--- config.mk ---
export PLATFORM = ihp-sg13g2
export DESIGN_NAME = audio_source_arbiter_flat
export DESIGN_NICKNAME = d
export VERILOG_FILES = /design/src/rtl/audio_source_arbiter_if.sv /design/src/rtl/audio_source_arbiter.sv /design/src/flat_wrapper.sv
export SDC_FILE = /design/constraint.sdc
export NUM_CORES = 1
export LEC_CHECK = 0
export ABC_AREA = 1
export ABC_CLOCK_PERIOD_IN_PS = 1400
export BUFFER_PORTS_ARGS = -buffer_cell sg13g2_buf_2
export CAP_MARGIN = 40
export CORE_AREA = 20 20 112 115
export DETAILED_ROUTE_END_ITERATION = 16
export DIE_AREA = 0 0 132 135
export GPL_TIMING_DRIVEN = 0
export MAX_ROUTING_LAYER = Metal4
export PLACE_DENSITY_LB_ADDON = 0.25
export RECOVER_POWER = 25
export REMOVE_ABC_BUFFERS = 1
export SYNTH_ARGS = -nofsm -noshare
export SYNTH_HDL_FRONTEND = slang
export SYNTH_SLANG_ARGS = --single-unit
--- constraint.sdc ---
create_clock -name clk -period 1.4 [get_ports clk]
set_input_delay 0 -clock clk [delete_from_list [all_inputs] [get_ports clk]]
set_output_delay 0 -clock clk [all_outputs]
set_load 0.02 [all_outputs]
--- src/rtl/audio_source_arbiter_if.sv ---
// Request/sample bundle between the tone requesters and the speaker-path arbiter.
// The master side drives requests and pitch; the slave side returns grant and samples.
interface audio_source_arbiter_if;
  logic        frame_tick;
  logic [2:0]  req;
  logic [9:0]  half_per_0;
  logic [9:0]  half_per_1;
  logic [9:0]  half_per_2;
  logic        mute;
  logic [2:0]  grant;
  logic [15:0] audio_left;
  logic [15:0] audio_right;

  modport master (
    output frame_tick, req, half_per_0, half_per_1, half_per_2, mute,
    input  grant, audio_left, audio_right
  );

  modport slave (
    input  frame_tick, req, half_per_0, half_per_1, half_per_2, mute,
    output grant, audio_left, audio_right
  );
endinterface

--- src/rtl/audio_source_arbiter.sv ---
// Fixed-priority owner of the stereo speaker path; emits a square wave per audio frame.
// Grant changes only at half-period boundaries, with a minimum hold against preemption.
module audio_source_arbiter #(
  parameter logic [15:0] AMP      = 16'h2000,
  parameter int unsigned MIN_HOLD = 8
) (
  input logic                   clk,
  input logic                   rst,
  audio_source_arbiter_if.slave bus
);

  typedef enum logic [0:0] {StIdle, StPlay} state_e;

  state_e      state_q, state_d;
  logic [2:0]  grant_q, grant_d;
  logic        sign_q, sign_d;
  logic [9:0]  phase_q, phase_d;
  logic [7:0]  hold_q, hold_d;
  logic [15:0] audio_q, audio_d;

  logic [7:0]  hold_inc;
  logic [15:0] sample;
  logic [2:0]  top_req;
  logic        owner_req;
  logic        higher_req;
  logic [9:0]  h0_eff, h1_eff, h2_eff;

  localparam logic [15:0] NegAmp = 16'(-AMP);

  function automatic logic [2:0] top_bit(input logic [2:0] r);
    if (r[2])      return 3'b100;
    else if (r[1]) return 3'b010;
    else if (r[0]) return 3'b001;
    else           return 3'b000;
  endfunction

  function automatic logic [9:0] sel_half(input logic [2:0] g, input logic [9:0] h0,
                                          input logic [9:0] h1, input logic [9:0] h2);
    case (g)
      3'b001:  return h0;
      3'b010:  return h1;
      3'b100:  return h2;
      default: return 10'd1;
    endcase
  endfunction

  // A half-period of 0 would never reach a boundary, so it runs as 1.
  assign h0_eff = (bus.half_per_0 == 10'd0) ? 10'd1 : bus.half_per_0;
  assign h1_eff = (bus.half_per_1 == 10'd0) ? 10'd1 : bus.half_per_1;
  assign h2_eff = (bus.half_per_2 == 10'd0) ? 10'd1 : bus.half_per_2;

  assign top_req   = top_bit(bus.req);
  assign owner_req = |(bus.req & grant_q);

  always_comb begin
    case (grant_q)
      3'b001:  higher_req = |bus.req[2:1];
      3'b010:  higher_req = bus.req[2];
      default: higher_req = 1'b0;
    endcase
  end

  always_comb begin
    state_d  = state_q;
    grant_d  = grant_q;
    sign_d   = sign_q;
    phase_d  = phase_q;
    hold_d   = hold_q;
    audio_d  = audio_q;
    hold_inc = (hold_q == 8'hff) ? hold_q : hold_q + 8'd1;
    sample   = 16'h0000;

    if (bus.frame_tick) begin
      unique case (state_q)
        StIdle: begin
          if (bus.req != 3'b000) begin
            grant_d = top_req;
            phase_d = sel_half(top_req, h0_eff, h1_eff, h2_eff);
            sign_d  = 1'b1;
            hold_d  = 8'd0;
            sample  = AMP;
            state_d = StPlay;
          end
        end
        StPlay: begin
          hold_d = hold_inc;
          if (phase_q > 10'd1) begin
            phase_d = phase_q - 10'd1;
            sample  = sign_q ? AMP : NegAmp;
          end else if (!owner_req && (bus.req != 3'b000)) begin
            grant_d = top_req;
            sign_d  = 1'b1;
            phase_d = sel_half(top_req, h0_eff, h1_eff, h2_eff);
            hold_d  = 8'd0;
            sample  = AMP;
          end else if (!owner_req) begin
            grant_d = 3'b000;
            state_d = StIdle;
          end else if (higher_req && (32'(hold_inc) >= MIN_HOLD)) begin
            grant_d = top_req;
            sign_d  = 1'b1;
            phase_d = sel_half(top_req, h0_eff, h1_eff, h2_eff);
            hold_d  = 8'd0;
            sample  = AMP;
          end else begin
            // Re-sample the owner's pitch so changes land on a boundary.
            sign_d  = ~sign_q;
            phase_d = sel_half(grant_q, h0_eff, h1_eff, h2_eff);
            sample  = sign_d ? AMP : NegAmp;
          end
        end
        default: state_d = StIdle;
      endcase
      audio_d = bus.mute ? 16'h0000 : sample;
    end
  end

  always_ff @(posedge clk or posedge rst) begin
    if (rst) begin
      state_q <= StIdle;
      grant_q <= 3'b000;
      sign_q  <= 1'b1;
      phase_q <= 10'd0;
      hold_q  <= 8'd0;
      audio_q <= 16'h0000;
    end else begin
      state_q <= state_d;
      grant_q <= grant_d;
      sign_q  <= sign_d;
      phase_q <= phase_d;
      hold_q  <= hold_d;
      audio_q <= audio_d;
    end
  end

  assign bus.grant       = grant_q;
  assign bus.audio_left  = audio_q;
  assign bus.audio_right = audio_q;

endmodule

--- src/flat_wrapper.sv ---
// flat-port wrapper written by rule: the top's interface ports become plain ports
module audio_source_arbiter_flat 
#(
  parameter logic [15:0] AMP      = 16'h2000,
  parameter int unsigned MIN_HOLD = 8
)
  (clk, rst, bus_frame_tick, bus_req, bus_half_per_0, bus_half_per_1, bus_half_per_2, bus_mute, bus_grant, bus_audio_left, bus_audio_right);
  audio_source_arbiter_if bus_i ();
  input logic clk;
  input logic rst;
  input wire logic [$bits(bus_i.frame_tick)-1:0] bus_frame_tick;
  input wire logic [$bits(bus_i.req)-1:0] bus_req;
  input wire logic [$bits(bus_i.half_per_0)-1:0] bus_half_per_0;
  input wire logic [$bits(bus_i.half_per_1)-1:0] bus_half_per_1;
  input wire logic [$bits(bus_i.half_per_2)-1:0] bus_half_per_2;
  input wire logic [$bits(bus_i.mute)-1:0] bus_mute;
  output wire logic [$bits(bus_i.grant)-1:0] bus_grant;
  output wire logic [$bits(bus_i.audio_left)-1:0] bus_audio_left;
  output wire logic [$bits(bus_i.audio_right)-1:0] bus_audio_right;
  assign bus_i.frame_tick = bus_frame_tick;
  assign bus_i.req = bus_req;
  assign bus_i.half_per_0 = bus_half_per_0;
  assign bus_i.half_per_1 = bus_half_per_1;
  assign bus_i.half_per_2 = bus_half_per_2;
  assign bus_i.mute = bus_mute;
  assign bus_grant = bus_i.grant;
  assign bus_audio_left = bus_i.audio_left;
  assign bus_audio_right = bus_i.audio_right;
  audio_source_arbiter #(.AMP(AMP), .MIN_HOLD(MIN_HOLD)) u_core (.clk(clk), .rst(rst), .bus(bus_i));
endmodule
--- ihp-sg13g2_excerpts/config.mk ---
# Excerpt of ihp-sg13g2/config.mk
# The design's config.mk overrides what is set with ?=.
export DONT_USE_CELLS += \
sg13g2_lgcp_1 \
sg13g2_sighold \
sg13g2_slgcp_1 \
sg13g2_dfrbp_2
export IO_PLACER_V ?= Metal2
export IO_PLACER_H ?= Metal3
export MIN_ROUTING_LAYER    ?= Metal2
export MAX_ROUTING_LAYER    ?= Metal5
--- ihp-sg13g2_excerpts/tech.lef ---
# Excerpt of ihp-sg13g2/lef/sg13g2_tech.lef
LAYER Metal1
  TYPE ROUTING ;
  DIRECTION HORIZONTAL ;
  PITCH 0.42 ;
  WIDTH 0.16 ;
END Metal1
LAYER Metal2
  TYPE ROUTING ;
  DIRECTION VERTICAL ;
  PITCH 0.48 ;
  WIDTH 0.20 ;
END Metal2
LAYER Metal3
  TYPE ROUTING ;
  DIRECTION HORIZONTAL ;
  PITCH 0.42 ;
  WIDTH 0.20 ;
END Metal3
LAYER Metal4
  TYPE ROUTING ;
  DIRECTION VERTICAL ;
  PITCH 0.48 ;
  WIDTH 0.20 ;
END Metal4
LAYER Metal5
  TYPE ROUTING ;
  DIRECTION HORIZONTAL ;
  PITCH 0.42 ;
  WIDTH 0.20 ;
END Metal5
# Excerpt of ihp-sg13g2/lef/sg13g2_stdcell.lef
SITE CoreSite
  CLASS CORE ;
  SIZE 0.48 BY 3.78 ;
END CoreSite
--- ihp-sg13g2_excerpts/setRC.tcl ---
# Excerpt of ihp-sg13g2/setRC.tcl
# kohm/um and pF/um, for estimates until the routed wires are extracted.
set_layer_rc -layer Metal2 -resistance 2.53519E-03 -capacitance 1.69121E-04
set_layer_rc -layer Metal3 -resistance 1.54329E-03 -capacitance 1.82832E-04
set_layer_rc -layer Metal4 -resistance 6.31424E-04 -capacitance 1.66454E-04
set_layer_rc -layer Metal5 -resistance 6.84051E-04 -capacitance 8.57431E-05
set_wire_rc -signal -resistance 2.07259E-03 -capacitance 1.73072E-04
set_wire_rc -clock -resistance 2.48603E-03 -capacitance 1.44812E-04
--- ihp-sg13g2_excerpts/cells.lib ---
/* Parts of the Liberty data used for synthesis and timing (excerpt, values as in the source). It
   holds, for a selection of cell families, the type with the most instances after synthesis of the
   first run. It also covers part of the worst setup path after layout of the first run. Some of
   that path's arcs have their delay table, in full. Of an arc's conditions, only those that set its
   delay on the path are kept. Other cells, attributes and tables are omitted. */
/* ihp-sg13g2/lib/sg13g2_stdcell_typ_1p20V_25C.lib */
library (sg13g2_stdcell_typ_1p20V_25C) {
  delay_model : table_lookup;
  capacitive_load_unit (1,pf);
  leakage_power_unit : "1pW";
  time_unit : "1ns";
  voltage_unit : "1V";
  nom_temperature : 25;
  nom_voltage : 1.2;
  operating_conditions (sg13g2_stdcell_typ_1p20V_25C) {
    process : 1;
    temperature : 25;
    voltage : 1.2;
  }
  lu_table_template (TIMING_DELAY_7x7ds1) {
    variable_1 : input_net_transition;
    variable_2 : total_output_net_capacitance;
  }
  cell (sg13g2_buf_1) {
    area : 7.2576;
    cell_leakage_power : 110.317;
    pin (X) {
      direction : "output";
      function : "A";
    }
    pin (A) {
      direction : "input";
      capacitance : 0.00226339;
      rise_capacitance : 0.00229273;
      fall_capacitance : 0.00223405;
    }
  }
  cell (sg13g2_dfrbpq_2) {
    area : 50.8032;
    pin (Q) {
      direction : "output";
      function : "IQ";
      timing () {
        related_pin : "CLK";
        timing_sense : non_unate;
        timing_type : rising_edge;
        cell_rise (TIMING_DELAY_7x7ds1) {
          index_1 ("0.0186, 0.0966, 0.174, 0.3294, 0.6408, 1.263, 2.5074");
          index_2 ("0.001, 0.0468, 0.078, 0.1296, 0.216, 0.36, 0.6");
          values ( \
            "0.167479, 0.239245, 0.282804, 0.354412, 0.474129, 0.673521, 1.006", \
            "0.205028, 0.276785, 0.320311, 0.392013, 0.511729, 0.711206, 1.04357", \
            "0.230715, 0.302456, 0.345941, 0.417511, 0.537241, 0.736556, 1.0695", \
            "0.269105, 0.340814, 0.384362, 0.455974, 0.575667, 0.774967, 1.10725", \
            "0.3243, 0.396061, 0.439583, 0.511148, 0.630938, 0.830225, 1.16242", \
            "0.400433, 0.47233, 0.515871, 0.587529, 0.707205, 0.906748, 1.23883", \
            "0.502744, 0.575123, 0.618683, 0.690349, 0.810033, 1.00941, 1.34157" \
          );
        }
      }
    }
    pin (CLK) {
      direction : "input";
      capacitance : 0.00277906;
      rise_capacitance : 0.00297907;
      fall_capacitance : 0.00254571;
    }
    pin (D) {
      direction : "input";
      capacitance : 0.00142328;
      rise_capacitance : 0.00141333;
      fall_capacitance : 0.00143324;
    }
    pin (RESET_B) {
      direction : "input";
      capacitance : 0.00513072;
      rise_capacitance : 0.00514108;
      fall_capacitance : 0.00512209;
    }
    ff (IQ,IQN) {
      clear : "RESET_B'";
      clocked_on : "CLK";
      next_state : "D";
    }
  }
  cell (sg13g2_inv_1) {
    area : 5.4432;
    cell_leakage_power : 63.0032;
    pin (Y) {
      direction : "output";
      function : "!(A)";
    }
    pin (A) {
      direction : "input";
      capacitance : 0.00286745;
      rise_capacitance : 0.0029192;
      fall_capacitance : 0.00281571;
    }
  }
  cell (sg13g2_nand2_1) {
    area : 7.2576;
    cell_leakage_power : 81.2456;
    pin (Y) {
      direction : "output";
      function : "!(A*B)";
    }
    pin (A) {
      direction : "input";
      capacitance : 0.00288593;
      rise_capacitance : 0.00292764;
      fall_capacitance : 0.00284422;
    }
    pin (B) {
      direction : "input";
      capacitance : 0.00297812;
      rise_capacitance : 0.00309603;
      fall_capacitance : 0.0028602;
    }
  }
  cell (sg13g2_nor2_1) {
    area : 7.2576;
    cell_leakage_power : 82.9235;
    pin (Y) {
      direction : "output";
      function : "!(A+B)";
    }
    pin (A) {
      direction : "input";
      capacitance : 0.00304068;
      rise_capacitance : 0.00301218;
      fall_capacitance : 0.00306918;
    }
    pin (B) {
      direction : "input";
      capacitance : 0.00291906;
      rise_capacitance : 0.00299277;
      fall_capacitance : 0.00284534;
    }
  }
  cell (sg13g2_o21ai_1) {
    area : 9.072;
    pin (Y) {
      direction : "output";
      function : "!((A1+A2)*B1)";
      timing () {
        related_pin : "B1";
        timing_sense : negative_unate;
        timing_type : combinational;
        when : "(!A1 * A2)";
        cell_rise (TIMING_DELAY_7x7ds1) {
          index_1 ("0.0186, 0.0966, 0.174, 0.3294, 0.6408, 1.263, 2.5074");
          index_2 ("0.001, 0.0234, 0.039, 0.0648, 0.108, 0.18, 0.3");
          values ( \
            "0.0262113, 0.103863, 0.156151, 0.242507, 0.386914, 0.627693, 1.0289", \
            "0.049992, 0.147256, 0.200681, 0.287231, 0.43188, 0.672791, 1.0747", \
            "0.0625123, 0.18345, 0.241251, 0.329751, 0.474512, 0.715363, 1.11694", \
            "0.0802571, 0.241576, 0.311932, 0.411152, 0.56194, 0.803997, 1.20556", \
            "0.103777, 0.328262, 0.421662, 0.547293, 0.722422, 0.979961, 1.38616", \
            "0.13537, 0.446501, 0.576663, 0.744918, 0.972709, 1.28196, 1.72688", \
            "0.176977, 0.604649, 0.788552, 1.02673, 1.33513, 1.7471, 2.29607" \
          );
        }
      }
    }
    pin (A1) {
      direction : "input";
      capacitance : 0.00337155;
      rise_capacitance : 0.00346418;
      fall_capacitance : 0.00327892;
    }
    pin (A2) {
      direction : "input";
      capacitance : 0.0033406;
      rise_capacitance : 0.00352754;
      fall_capacitance : 0.00315366;
    }
    pin (B1) {
      direction : "input";
      capacitance : 0.00320963;
      rise_capacitance : 0.00329962;
      fall_capacitance : 0.00311964;
    }
  }
}
### The excerpt's cells in the synthesized netlist of the first run

Instances and area
* nand2_1: number 67, area 486.3 sq um
* inv_1: number 40, area 217.7 sq um
* buf_1: number 35, area 254.0 sq um
* nor2_1: number 32, area 232.2 sq um
* o21ai_1: number 23, area 208.7 sq um
* other types (23): number 153, area 2589.0 sq um
* total: number 350, area 3987.9 sq um

### Worst setup path after layout of the first run, arc by arc

Loads are pin plus wire capacitance. Wire resistance can move a delay away from a plain table lookup.

* path kind: register to register
* launch clock arrival: 0.1947 ns

Arcs
* dfrbpq_2: pins CLK to Q, edges rise to rise, input wire delay 0.0000 ns, input transition 0.0481 ns, load 0.0092 pF, arc delay 0.1946 ns, output arrival 0.3893 ns
* nand3_1: pins C to Y, edges rise to fall, input wire delay 0.0001 ns, input transition 0.0334 ns, load 0.0129 pF, arc delay 0.1346 ns, output arrival 0.5241 ns
* buf_2: pins A to X, edges fall to fall, input wire delay 0.0001 ns, input transition 0.1282 ns, load 0.0164 pF, arc delay 0.1282 ns, output arrival 0.6524 ns
* xnor2_1: pins B to Y, edges fall to rise, input wire delay 0.0003 ns, input transition 0.0400 ns, load 0.0088 pF, arc delay 0.1022 ns, output arrival 0.7549 ns
* nand3_1: pins C to Y, edges rise to fall, input wire delay 0.0001 ns, input transition 0.1039 ns, load 0.0062 pF, arc delay 0.1173 ns, output arrival 0.8723 ns
* nand2_2: pins A to Y, edges fall to rise, input wire delay 0.0000 ns, input transition 0.0860 ns, load 0.0167 pF, arc delay 0.0662 ns, output arrival 0.9386 ns
* buf_8: pins A to X, edges rise to rise, input wire delay 0.0002 ns, input transition 0.0537 ns, load 0.0114 pF, arc delay 0.0770 ns, output arrival 1.0158 ns
* nand2_2: pins A to Y, edges rise to fall, input wire delay 0.0001 ns, input transition 0.0209 ns, load 0.0144 pF, arc delay 0.0579 ns, output arrival 1.0738 ns
* buf_8: pins A to X, edges fall to fall, input wire delay 0.0002 ns, input transition 0.0596 ns, load 0.0346 pF, arc delay 0.0944 ns, output arrival 1.1684 ns
* inv_8: pins A to Y, edges fall to rise, input wire delay 0.0004 ns, input transition 0.0289 ns, load 0.0210 pF, arc delay 0.0257 ns, output arrival 1.1945 ns
* nand2_2: pins A to Y, edges rise to fall, input wire delay 0.0005 ns, input transition 0.0198 ns, load 0.0093 pF, arc delay 0.0464 ns, output arrival 1.2415 ns
* nand2_2: pins A to Y, edges fall to rise, input wire delay 0.0001 ns, input transition 0.0459 ns, load 0.0484 pF, arc delay 0.1035 ns, output arrival 1.3450 ns
* nand3_1: pins A to Y, edges rise to fall, input wire delay 0.0009 ns, input transition 0.1096 ns, load 0.0061 pF, arc delay 0.1065 ns, output arrival 1.4524 ns
* o21ai_1: pins B1 to Y, edges fall to rise, input wire delay 0.0000 ns, input transition 0.0874 ns, load 0.0044 pF, arc delay 0.0614 ns, output arrival 1.5140 ns

* arrival: 1.5140 ns
* data required time: 1.4650 ns
* path slack: -0.0490 ns

==> results.cfg, run 1 <==
[status]
outcome = finished with violations
violations = setup timing

[cells_and_area]
ff_latch_area_um2 = 1240
diodes = 0
nFillCells = 463
final_nets = 484
multiInputGateArea_um2 = 2260
area.growth.synth_to_final_pct = 26.1
finish.utilization_pct = 60.4
drive_gt1_share_pct = 21.9

[clock_tree]
cts_max_level = 2
clock_sinks = 25
cts-root-buf = buf_4
cts.clk_slew.worst_paths_ps = 50
cts_buffers = 5
insertion_delay_ps = 200
clk_path_buf_depth = 2
cts_tree = built

[die]
std_cell_rows = 24
io_pins = 72
die_h_um = 135
dieArea_um2 = 17800
core_um2 = 8320
tap_cells = 0
die-width_um = 132
initial_core_util_pct = 47.9

[global_route]
grt_max_degree = 9
grt_pass1_wl_um = 16600
grt_pass1_vias = 2775
gr-total-overflow = 0
antenna_found_initial = 0
grt_use_total_pct = 11.3

[detailed_routing]
wire_per_inst_um = 23.0
wl_metal4_um = 588
route.detailed.drc = 0
metal2Wirelength_um = 4960
ant_nets = 0
top_layer_used = Metal4
initialDrtViolationCount = 153
wl_um = 10300
via_per_inst = 5.84
wl_metal3_um = 4760
vias = 2617
first_pass_iters = 4

[timing]
fmax_mhz = 690
postLayoutSetupSlackWorst_ps = -49.0
finalHoldViolations = 0
drv_fanout = 0
drv_slew = 0
period_needed_ps = 1450
worst_pin_slew_ps = 351
setup_viol = 15
fin_crit_sh_pct = 104
rsz0062_at_grt = yes
finalClockSkew_ps = 6.44
setup-tns-final_ps = -319
maxSlewHeadroom_pct = 86.0

[critical_path]
cpMostUsedCell = nand2_2
critPathSlowestCell = dfrbpq_2
cp_data_arrival_time_ps = 1510
endpoint_kind = register
crit_path_cell_trace = nand3_1 > buf_2 > xnor2_1 > nand3_1 > nand2_2 > buf_8 > nand2_2 > buf_8 > inv_8 > nand2_2 > nand2_2 > nand3_1 > o21ai_1
worst-path-buf-inv = 4
critPathKind = reg -> reg
cpPeakStageDelay_ps = 190
crit_family = simple AND/OR/NAND/NOR gates
crit_required_ps = 1460
worstPathMaxFanout = 8
worst_setup_path_start_kind = register

[yosys]
ys_ff_latch = 25
ys_seq_area_share_pct = 30.7
synth_cell_types = 28
synth_area_leaders = dfrbpq_1, nand2_1, nand3_1, buf_1, a221oi_1
ys_warn_count = 1
yosysMostFrequentCell = nand2_1
synth_compound_area_share_pct = 17.2
avgSynthCellArea_um2 = 11.4
synth_common_cells = nand2_1, inv_1, buf_1
syn-instance-count = 350
yosys.area.top_type = dfrbpq_1
muxShareOfSynthArea_pct = 0.455
ys.flop_type = dfrbpq_1
synth_xor_area_share_pct = 1.09
synth_comb_area_leader = simple AND/OR/NAND/NOR gates
synthSimpleGateAreaFrac_pct = 36.5
mappedNetlistArea_um2 = 3990
synth.top_cell.area_share_pct = 30.7

[power]
powerDensity_nw_per_um2 = 467
seq_power_share_pct = 51.6
p_leak_uw = 0.232
pwr-share-comb_pct = 35.1
power_switching_uw = 724
netSwitchingFraction_pct = 30.8
internal-power_uw = 1620
ir_drop_v = 0.00465
clkPwrFrac_pct = 13.3

[place]
globalplace.congestion = 0.705
io_buffer_count = 45
dp_hpwl_um = 7590

[run]
maxCapViolations = 0

[worst_hold_path]
min_path_type = in -> reg
[through the flow]
stage                     worst slack, ps  area [um2]  std cells  power, uW  hold slack [ps]
after floorplan                      -122        3840        336       1660             73.8
after global placement               -459        4250        381       1850              150
after detailed placement             -585        4410        402       1880              154
after CTS                           -24.5        4920        447       2290             61.3
after global routing                 -152        5030        448       2480             94.8
final                               -49.0        5030        448       2350             79.3
[timing repair]
item,4_1_cts,5_1_grt
setup buffers,41,12
resized for setup,34,21
hold endpoints to repair,3,0
hold buffers,2,0
pin swaps,5,11
setup endpoints to repair,25,23
[power by group through the flow]
stage	sequential, uW	combinational [uW]	clock, uW
2_1_floorplan	1220	444	0
3_3_place_gp	1220	629	0
5_1_grt	1220	909	345
4_1_cts	1200	763	321
3_5_place_dp	1220	659	0
6_report	1210	823	313
[layer usage]
metal   vias up  GRT usage [%]
Metal5        -              -
Metal2     1184           20.2
Metal3       95           12.9
Metal1     1338              -
Metal4        0          0.299
[cells by family (layout without fill, tap and decap cells)]
group / after synthesis / after routing
mux: 1 / 1
flops: 25 / 25
simple gates: 175 / 175
buf+inv: 80 / 153
other cells: 1 / 26
xor+xnor: 3 / 3
compound gates: 65 / 65
[worst paths after layout]
path / slack (ps) / to / cells after the start / start
max: -50 / u_core.hold_q[4] / 13 / u_core.hold_q[0]
min: 80 / u_core.bus.grant[0] / 3 / bus_req[0]
max reg2reg: -50 / u_core.hold_q[4] / 13 / u_core.hold_q[0]
min reg2reg: 310 / u_core.hold_q[7] / 2 / u_core.hold_q[7]
max in group asynchronous: 640 / u_core.hold_q[3] / 5 / rst
min in group asynchronous: 280 / u_core.phase_q[5] / 3 / rst
[worst min-delay path: cells and delay by family]
family | cells | cell delay [ps]
AND/OR/NAND/NOR | 1 | 90
AO/OA/AOI/OAI | 1 | 80
buffers and inverters | 1 | 70
[cell type report]
class / instances / share of cell area, %
clock buffers: 5 / 1.44
clock inverters: 3 / 0.325
inverters: 41 / 4.76
multi-input cells: 244 / 44.9
flip-flops and latches: 25 / 24.6
tie cells: 26 / 3.75
repair buffers: 104 / 20.2
[layout by cell type, fill, tap and decap left out, types with 2 or more instances in the layout]
cell	instances
nand2_1	61
buf_2	55
inv_1	41
buf_1	39
nor2_1	29
nand3_1	29
tielo	26
o21ai_1	23
a21oi_1	20
dfrbpq_1	17
a221oi_1	16
nor2b_1	12
nand2_2	11
nor3_1	10
dfrbpq_2	8
buf_4	6
buf_8	6
nand2b_1	5
a22oi_1	5
nand4_1	4
nor4_1	4
nor2_2	3
nor3_2	2
xor2_1	2
inv_2	2
dlygate4sd3_1	2
[state kept, by name, summed over array words and instances, names as in the netlist]
signal                 count
u_core.bus.audio_left      2
u_core.state_q             1
u_core.bus.grant           3
u_core.phase_q            10
u_core.sign_q              1
u_core.hold_q              8
Power figures use the tool's default switching activity.
==> inputs of run 2 (changes only) <==
- ABC_CLOCK_PERIOD_IN_PS: 1400 -> 1700
- CORE_AREA: 20 20 112 115 -> 20 20 107 110
- DIE_AREA: 0 0 132 135 -> 0 0 127 130
- SLEW_MARGIN: default -> 40
- clock period: 1.4 -> 1.7 ns (I/O delays scaled with it)
==> results.cfg, run 2 (same netlist as run 1, synthesis figures left out) <==
[timing]
finalHoldViolations = 0
rsz0062_at_grt = no
holdWs_ps = 61.0
period_needed_ps = 1550
fin_crit_sh_pct = 91.5
maxSlewHeadroom_pct = 87.1
setup_viol = 0
finalClockSkew_ps = 4.81
drv_fanout = 0
worst_pin_slew_ps = 323
drv_slew = 0
fmax_mhz = 643
postLayoutSetupSlackWorst_ps = 145

[critical_path]
critPathKind = reg -> reg
rrSetupSlack_ps = 150
critPathSlowestCell = dfrbpq_1
cpMostUsedCell = buf_2
crit_family = simple AND/OR/NAND/NOR gates
worstRegToRegCells = 11
worst_setup_path_start_kind = register
crit_path_cell_trace = nor2_1 > nand4_1 > nand3b_1 > nand2_2 > buf_4 > a21oi_2 > inv_1 > buf_2 > buf_2 > nor3_1 > a22oi_1
worstPathMaxFanout = 8
cp_data_arrival_time_ps = 1630
timing.rr.start = u_core.phase_q[2]
worst-path-buf-inv = 4
endpoint_kind = register
cpPeakStageDelay_ps = 210
r2r-end = u_core.phase_q[6]
crit_required_ps = 1770

[place]
globalplace.congestion = 0.696
dp_worst_setup_slack_ps = -303
io_buffer_count = 45
dp_hpwl_um = 7670

[clock_tree]
clock_sinks = 25
cts_tree = built
cts.clk_slew.worst_paths_ps = 50
cts-root-buf = buf_4
clk_path_buf_depth = 2
cts_max_level = 2
cts_buffers = 5
insertion_delay_ps = 190

[global_route]
antenna_found_initial = 0
grt_use_total_pct = 10.8
grt_max_degree = 9
gr-total-overflow = 0
grt_pass1_vias = 2541
grt_pass1_wl_um = 14900

[cells_and_area]
diodes = 0
final_nets = 457
area.growth.synth_to_final_pct = 15.8
largest_reg_flops = 10
nFillCells = 450
drive_gt1_share_pct = 15.2
largest-register = u_core.phase_q
finish.utilization_pct = 61.5
final_cell_mix = nand2_1, buf_2, inv_1
final_common_cell = nand2_1

[detailed_routing]
wl_um = 9530
top_layer_used = Metal4
ant_nets = 0
initialDrtViolationCount = 217
via_per_inst = 5.87
wl_metal4_um = 446
metal2Wirelength_um = 4660
vias = 2473
route.detailed.drc = 0
first_pass_iters = 4
wire_per_inst_um = 22.6
wl_metal3_um = 4420

[die]
die_h_um = 130
initial_core_util_pct = 53.1
std_cell_rows = 23
dieArea_um2 = 16500
tap_cells = 0
io_pins = 72
core_um2 = 7510
die-width_um = 127

[worst_hold_path]
worstHoldStart = bus_req[0]
hold_path_depth = 3
hold_end = u_core.bus.grant[0]
min_path_type = in -> reg

[power]
p_total_uw = 1820
powerDensity_nw_per_um2 = 394
ir_drop_v = 0.00445
p_leak_uw = 0.197

[run]
maxCapViolations = 0

[status]
outcome = completed
run 2: cell count changes in the layout (fill, tap and decap cells not counted), sizes merged:
cell	before	now
buf	107	80
run 2: repair_timing:
action,in CTS,in global routing
pin swaps,2,4
endpoints found under the setup margin,22,18
resized for setup,3,9
hold buffers,2,0
hold endpoints to repair,3,0
setup buffers,3,6
run 2: worst max-delay path by stage:
stage                                   start           endpoint  slack [ps]  cells past startpoint
after floorplan           u_core.bus.grant[1]   u_core.hold_q[1]         180                     11
after global routing         u_core.hold_q[1]   u_core.hold_q[5]           3                     13
after detailed placement     u_core.hold_q[0]   u_core.hold_q[1]        -300                     13
final                       u_core.phase_q[2]  u_core.phase_q[6]         150                     11
after CTS                    u_core.hold_q[0]   u_core.hold_q[7]           2                     13
after global placement    u_core.bus.grant[1]   u_core.hold_q[5]        -150                     11
run 2: layout make-up:
type                            count  area [um2]  area share (%)
Clock inverter                      3        16.3           0.353
Inverter                           41         229            4.95
Multi-Input combinational cell    244        2210            47.9
Clock buffer                        5        72.6            1.57
Timing Repair Buffer               77         675            14.6
Sequential cell                    25        1230            26.6
Tie cell                           26         189            4.08
run 2: power by group:
group	switching (uW)	total, uW	internal, uW
combinational	358	583	225
sequential	64.9	995	930
clock	130	245	114
total	553	1820	1270
run 2: worst min-delay path, cell delays in order:
cell and delay, ps:
buf_2 70, nand2_1 90, o21ai_1 70
run 2: stage by stage:
stage               cells  TNS [ps]  area, um2
floorplan             336         0       3840
global placement      381     -1350       4250
detailed placement    402     -4540       4410
CTS                   415         0       4560
global route          421         0       4620
finish                421         0       4620
run 2: routing by layer:
layer	track usage (%)	vias up
Metal4	0.0556	0
Metal2	19.0	1094
Metal3	12.8	98
Metal1	-	1281
Metal5	-	-
==> inputs of run 3 (changes only) <==
- PLACE_DENSITY: default -> 0.81
- PLACE_DENSITY_LB_ADDON: 0.25 -> default
==> results.cfg, run 3 (same netlist as run 1, synthesis figures left out) <==
[die]
die_h_um = 130
dieArea_um2 = 16500
tap_cells = 0
die-width_um = 127
initial_core_util_pct = 53.1
core_um2 = 7510
std_cell_rows = 23
io_pins = 72

[critical_path]
worstPathMaxFanout = 8
crit_path_cell_trace = nand3_1 > nor3_2 > nand4_1 > nand3_1 > nand2_2 > buf_4 > nand2_2 > buf_4 > inv_4 > nand2_2 > nand2_2 > nand2_1 > o21ai_1
worst-path-buf-inv = 3
cpMostUsedCell = nand2_2
critPathKind = reg -> reg
crit_required_ps = 1780
cp_data_arrival_time_ps = 1620
critPathSlowestCell = dfrbpq_2
worst_setup_path_start_kind = register
endpoint_kind = register
crit_family = simple AND/OR/NAND/NOR gates
cpPeakStageDelay_ps = 210

[timing]
holdWs_ps = 75.5
finalHoldViolations = 0
fmax_mhz = 649
maxSlewHeadroom_pct = 87.7
drv_fanout = 0
finalClockSkew_ps = 8.35
worst_pin_slew_ps = 308
setup_viol = 0
period_needed_ps = 1540
rsz0062_at_grt = no
setup-tns-final_ps = 0
drv_slew = 0
fin_crit_sh_pct = 90.7

[clock_tree]
cts_tree = built
insertion_delay_ps = 200
cts_max_level = 2
clock_sinks = 25
cts_buffers = 5
clk_path_buf_depth = 2
cts.clk_slew.worst_paths_ps = 50
cts-root-buf = buf_4

[detailed_routing]
wire_per_inst_um = 22.5
wl_metal3_um = 4630
metal2Wirelength_um = 4540
first_pass_iters = 4
via_per_inst = 5.82
route.detailed.drc = 0
initialDrtViolationCount = 204
vias = 2452
wl_um = 9460
ant_nets = 0
wl_metal4_um = 291

[global_route]
grt_max_degree = 9
antenna_found_initial = 0
gr-total-overflow = 0
grt_pass1_vias = 2478
grt_use_total_pct = 11.0
grt_pass1_wl_um = 15100

[cells_and_area]
drive_gt1_share_pct = 16.9
fin_cells = 421
final_cell_mix = nand2_1, buf_2, inv_1
diodes = 0
largest-register = u_core.phase_q
largest_reg_flops = 10
final_nets = 457
area.growth.synth_to_final_pct = 16.6
final_common_cell = nand2_1

[power]
p_leak_uw = 0.197
ir_drop_v = 0.00327
powerDensity_nw_per_um2 = 392

[worst_hold_path]
min_path_type = in -> reg

[run]
maxCapViolations = 0

[status]
outcome = completed

[place]
place_inst = 401
io_buffer_count = 45
globalplace.congestion = 0.688
dp_hpwl_um = 7590
-- run 3: stage by stage --
stage          worst slack (ps)  cell area (um2)  total power (uW)  utilization, %
6_report                    158             4650              1820            61.9
5_1_grt                   0.295             4650              1940            61.9
4_1_cts                    31.7             4550              1810            60.6
3_5_place_dp               -289             4400              1540            58.6
3_3_place_gp               -173             4250              1520            56.6
2_1_floorplan               178             3840              1370               -
-- run 3: final cells by class --
class,count,area [um2]
clock buffers,5,72.6
clock inverters,3,16.3
fillers,425,2860
inverters,41,229
multi-input cells,244,2230
flip-flops and latches,25,1230
tie cells,26,189
repair buffers,77,688
-- run 3: tightest hold or removal path: stages --
cell	delay, ps
buf_2	70
nand2_1	100
o21ai_1	70
-- run 3: layer usage --
layer,GRT usage (%),share of wire [%],vias up
Metal1,-,-,1281
Metal2,18.8,48,1114
Metal3,13.4,49,57
Metal4,0.111,3.1,0
Metal5,-,0,-
-- run 3: final timing paths --
| path | slack [ps] | end | cells after the start | startpoint |
|---|---|---|---|---|
| max reg2reg | 160 | u_core.hold_q[6] | 13 | u_core.hold_q[0] |
| min in group asynchronous | 90 | u_core.state_q | 2 | rst |
| max in group asynchronous | 1000 | u_core.hold_q[3] | 4 | rst |
| min | 80 | u_core.bus.grant[0] | 3 | bus_req[0] |
| max | 160 | u_core.hold_q[6] | 13 | u_core.hold_q[0] |
| min reg2reg | 300 | u_core.bus.audio_left[13] | 2 | u_core.bus.audio_left[13] |
-- run 3: timing repair --
| action | CTS | global route |
|---|---|---|
| hold buffers | 2 | 0 |
| setup buffers | 3 | 7 |
| gates resized for setup | 4 | 12 |
| hold endpoints to repair | 3 | 0 |
| setup endpoints to repair | 21 | 18 |
| pin swaps | 2 | 4 |
-- run 3: report_power, final --
part / switching (uW) / internal (uW)
Combinational: 350 / 228
Sequential: 63.3 / 931
Clock: 137 / 114
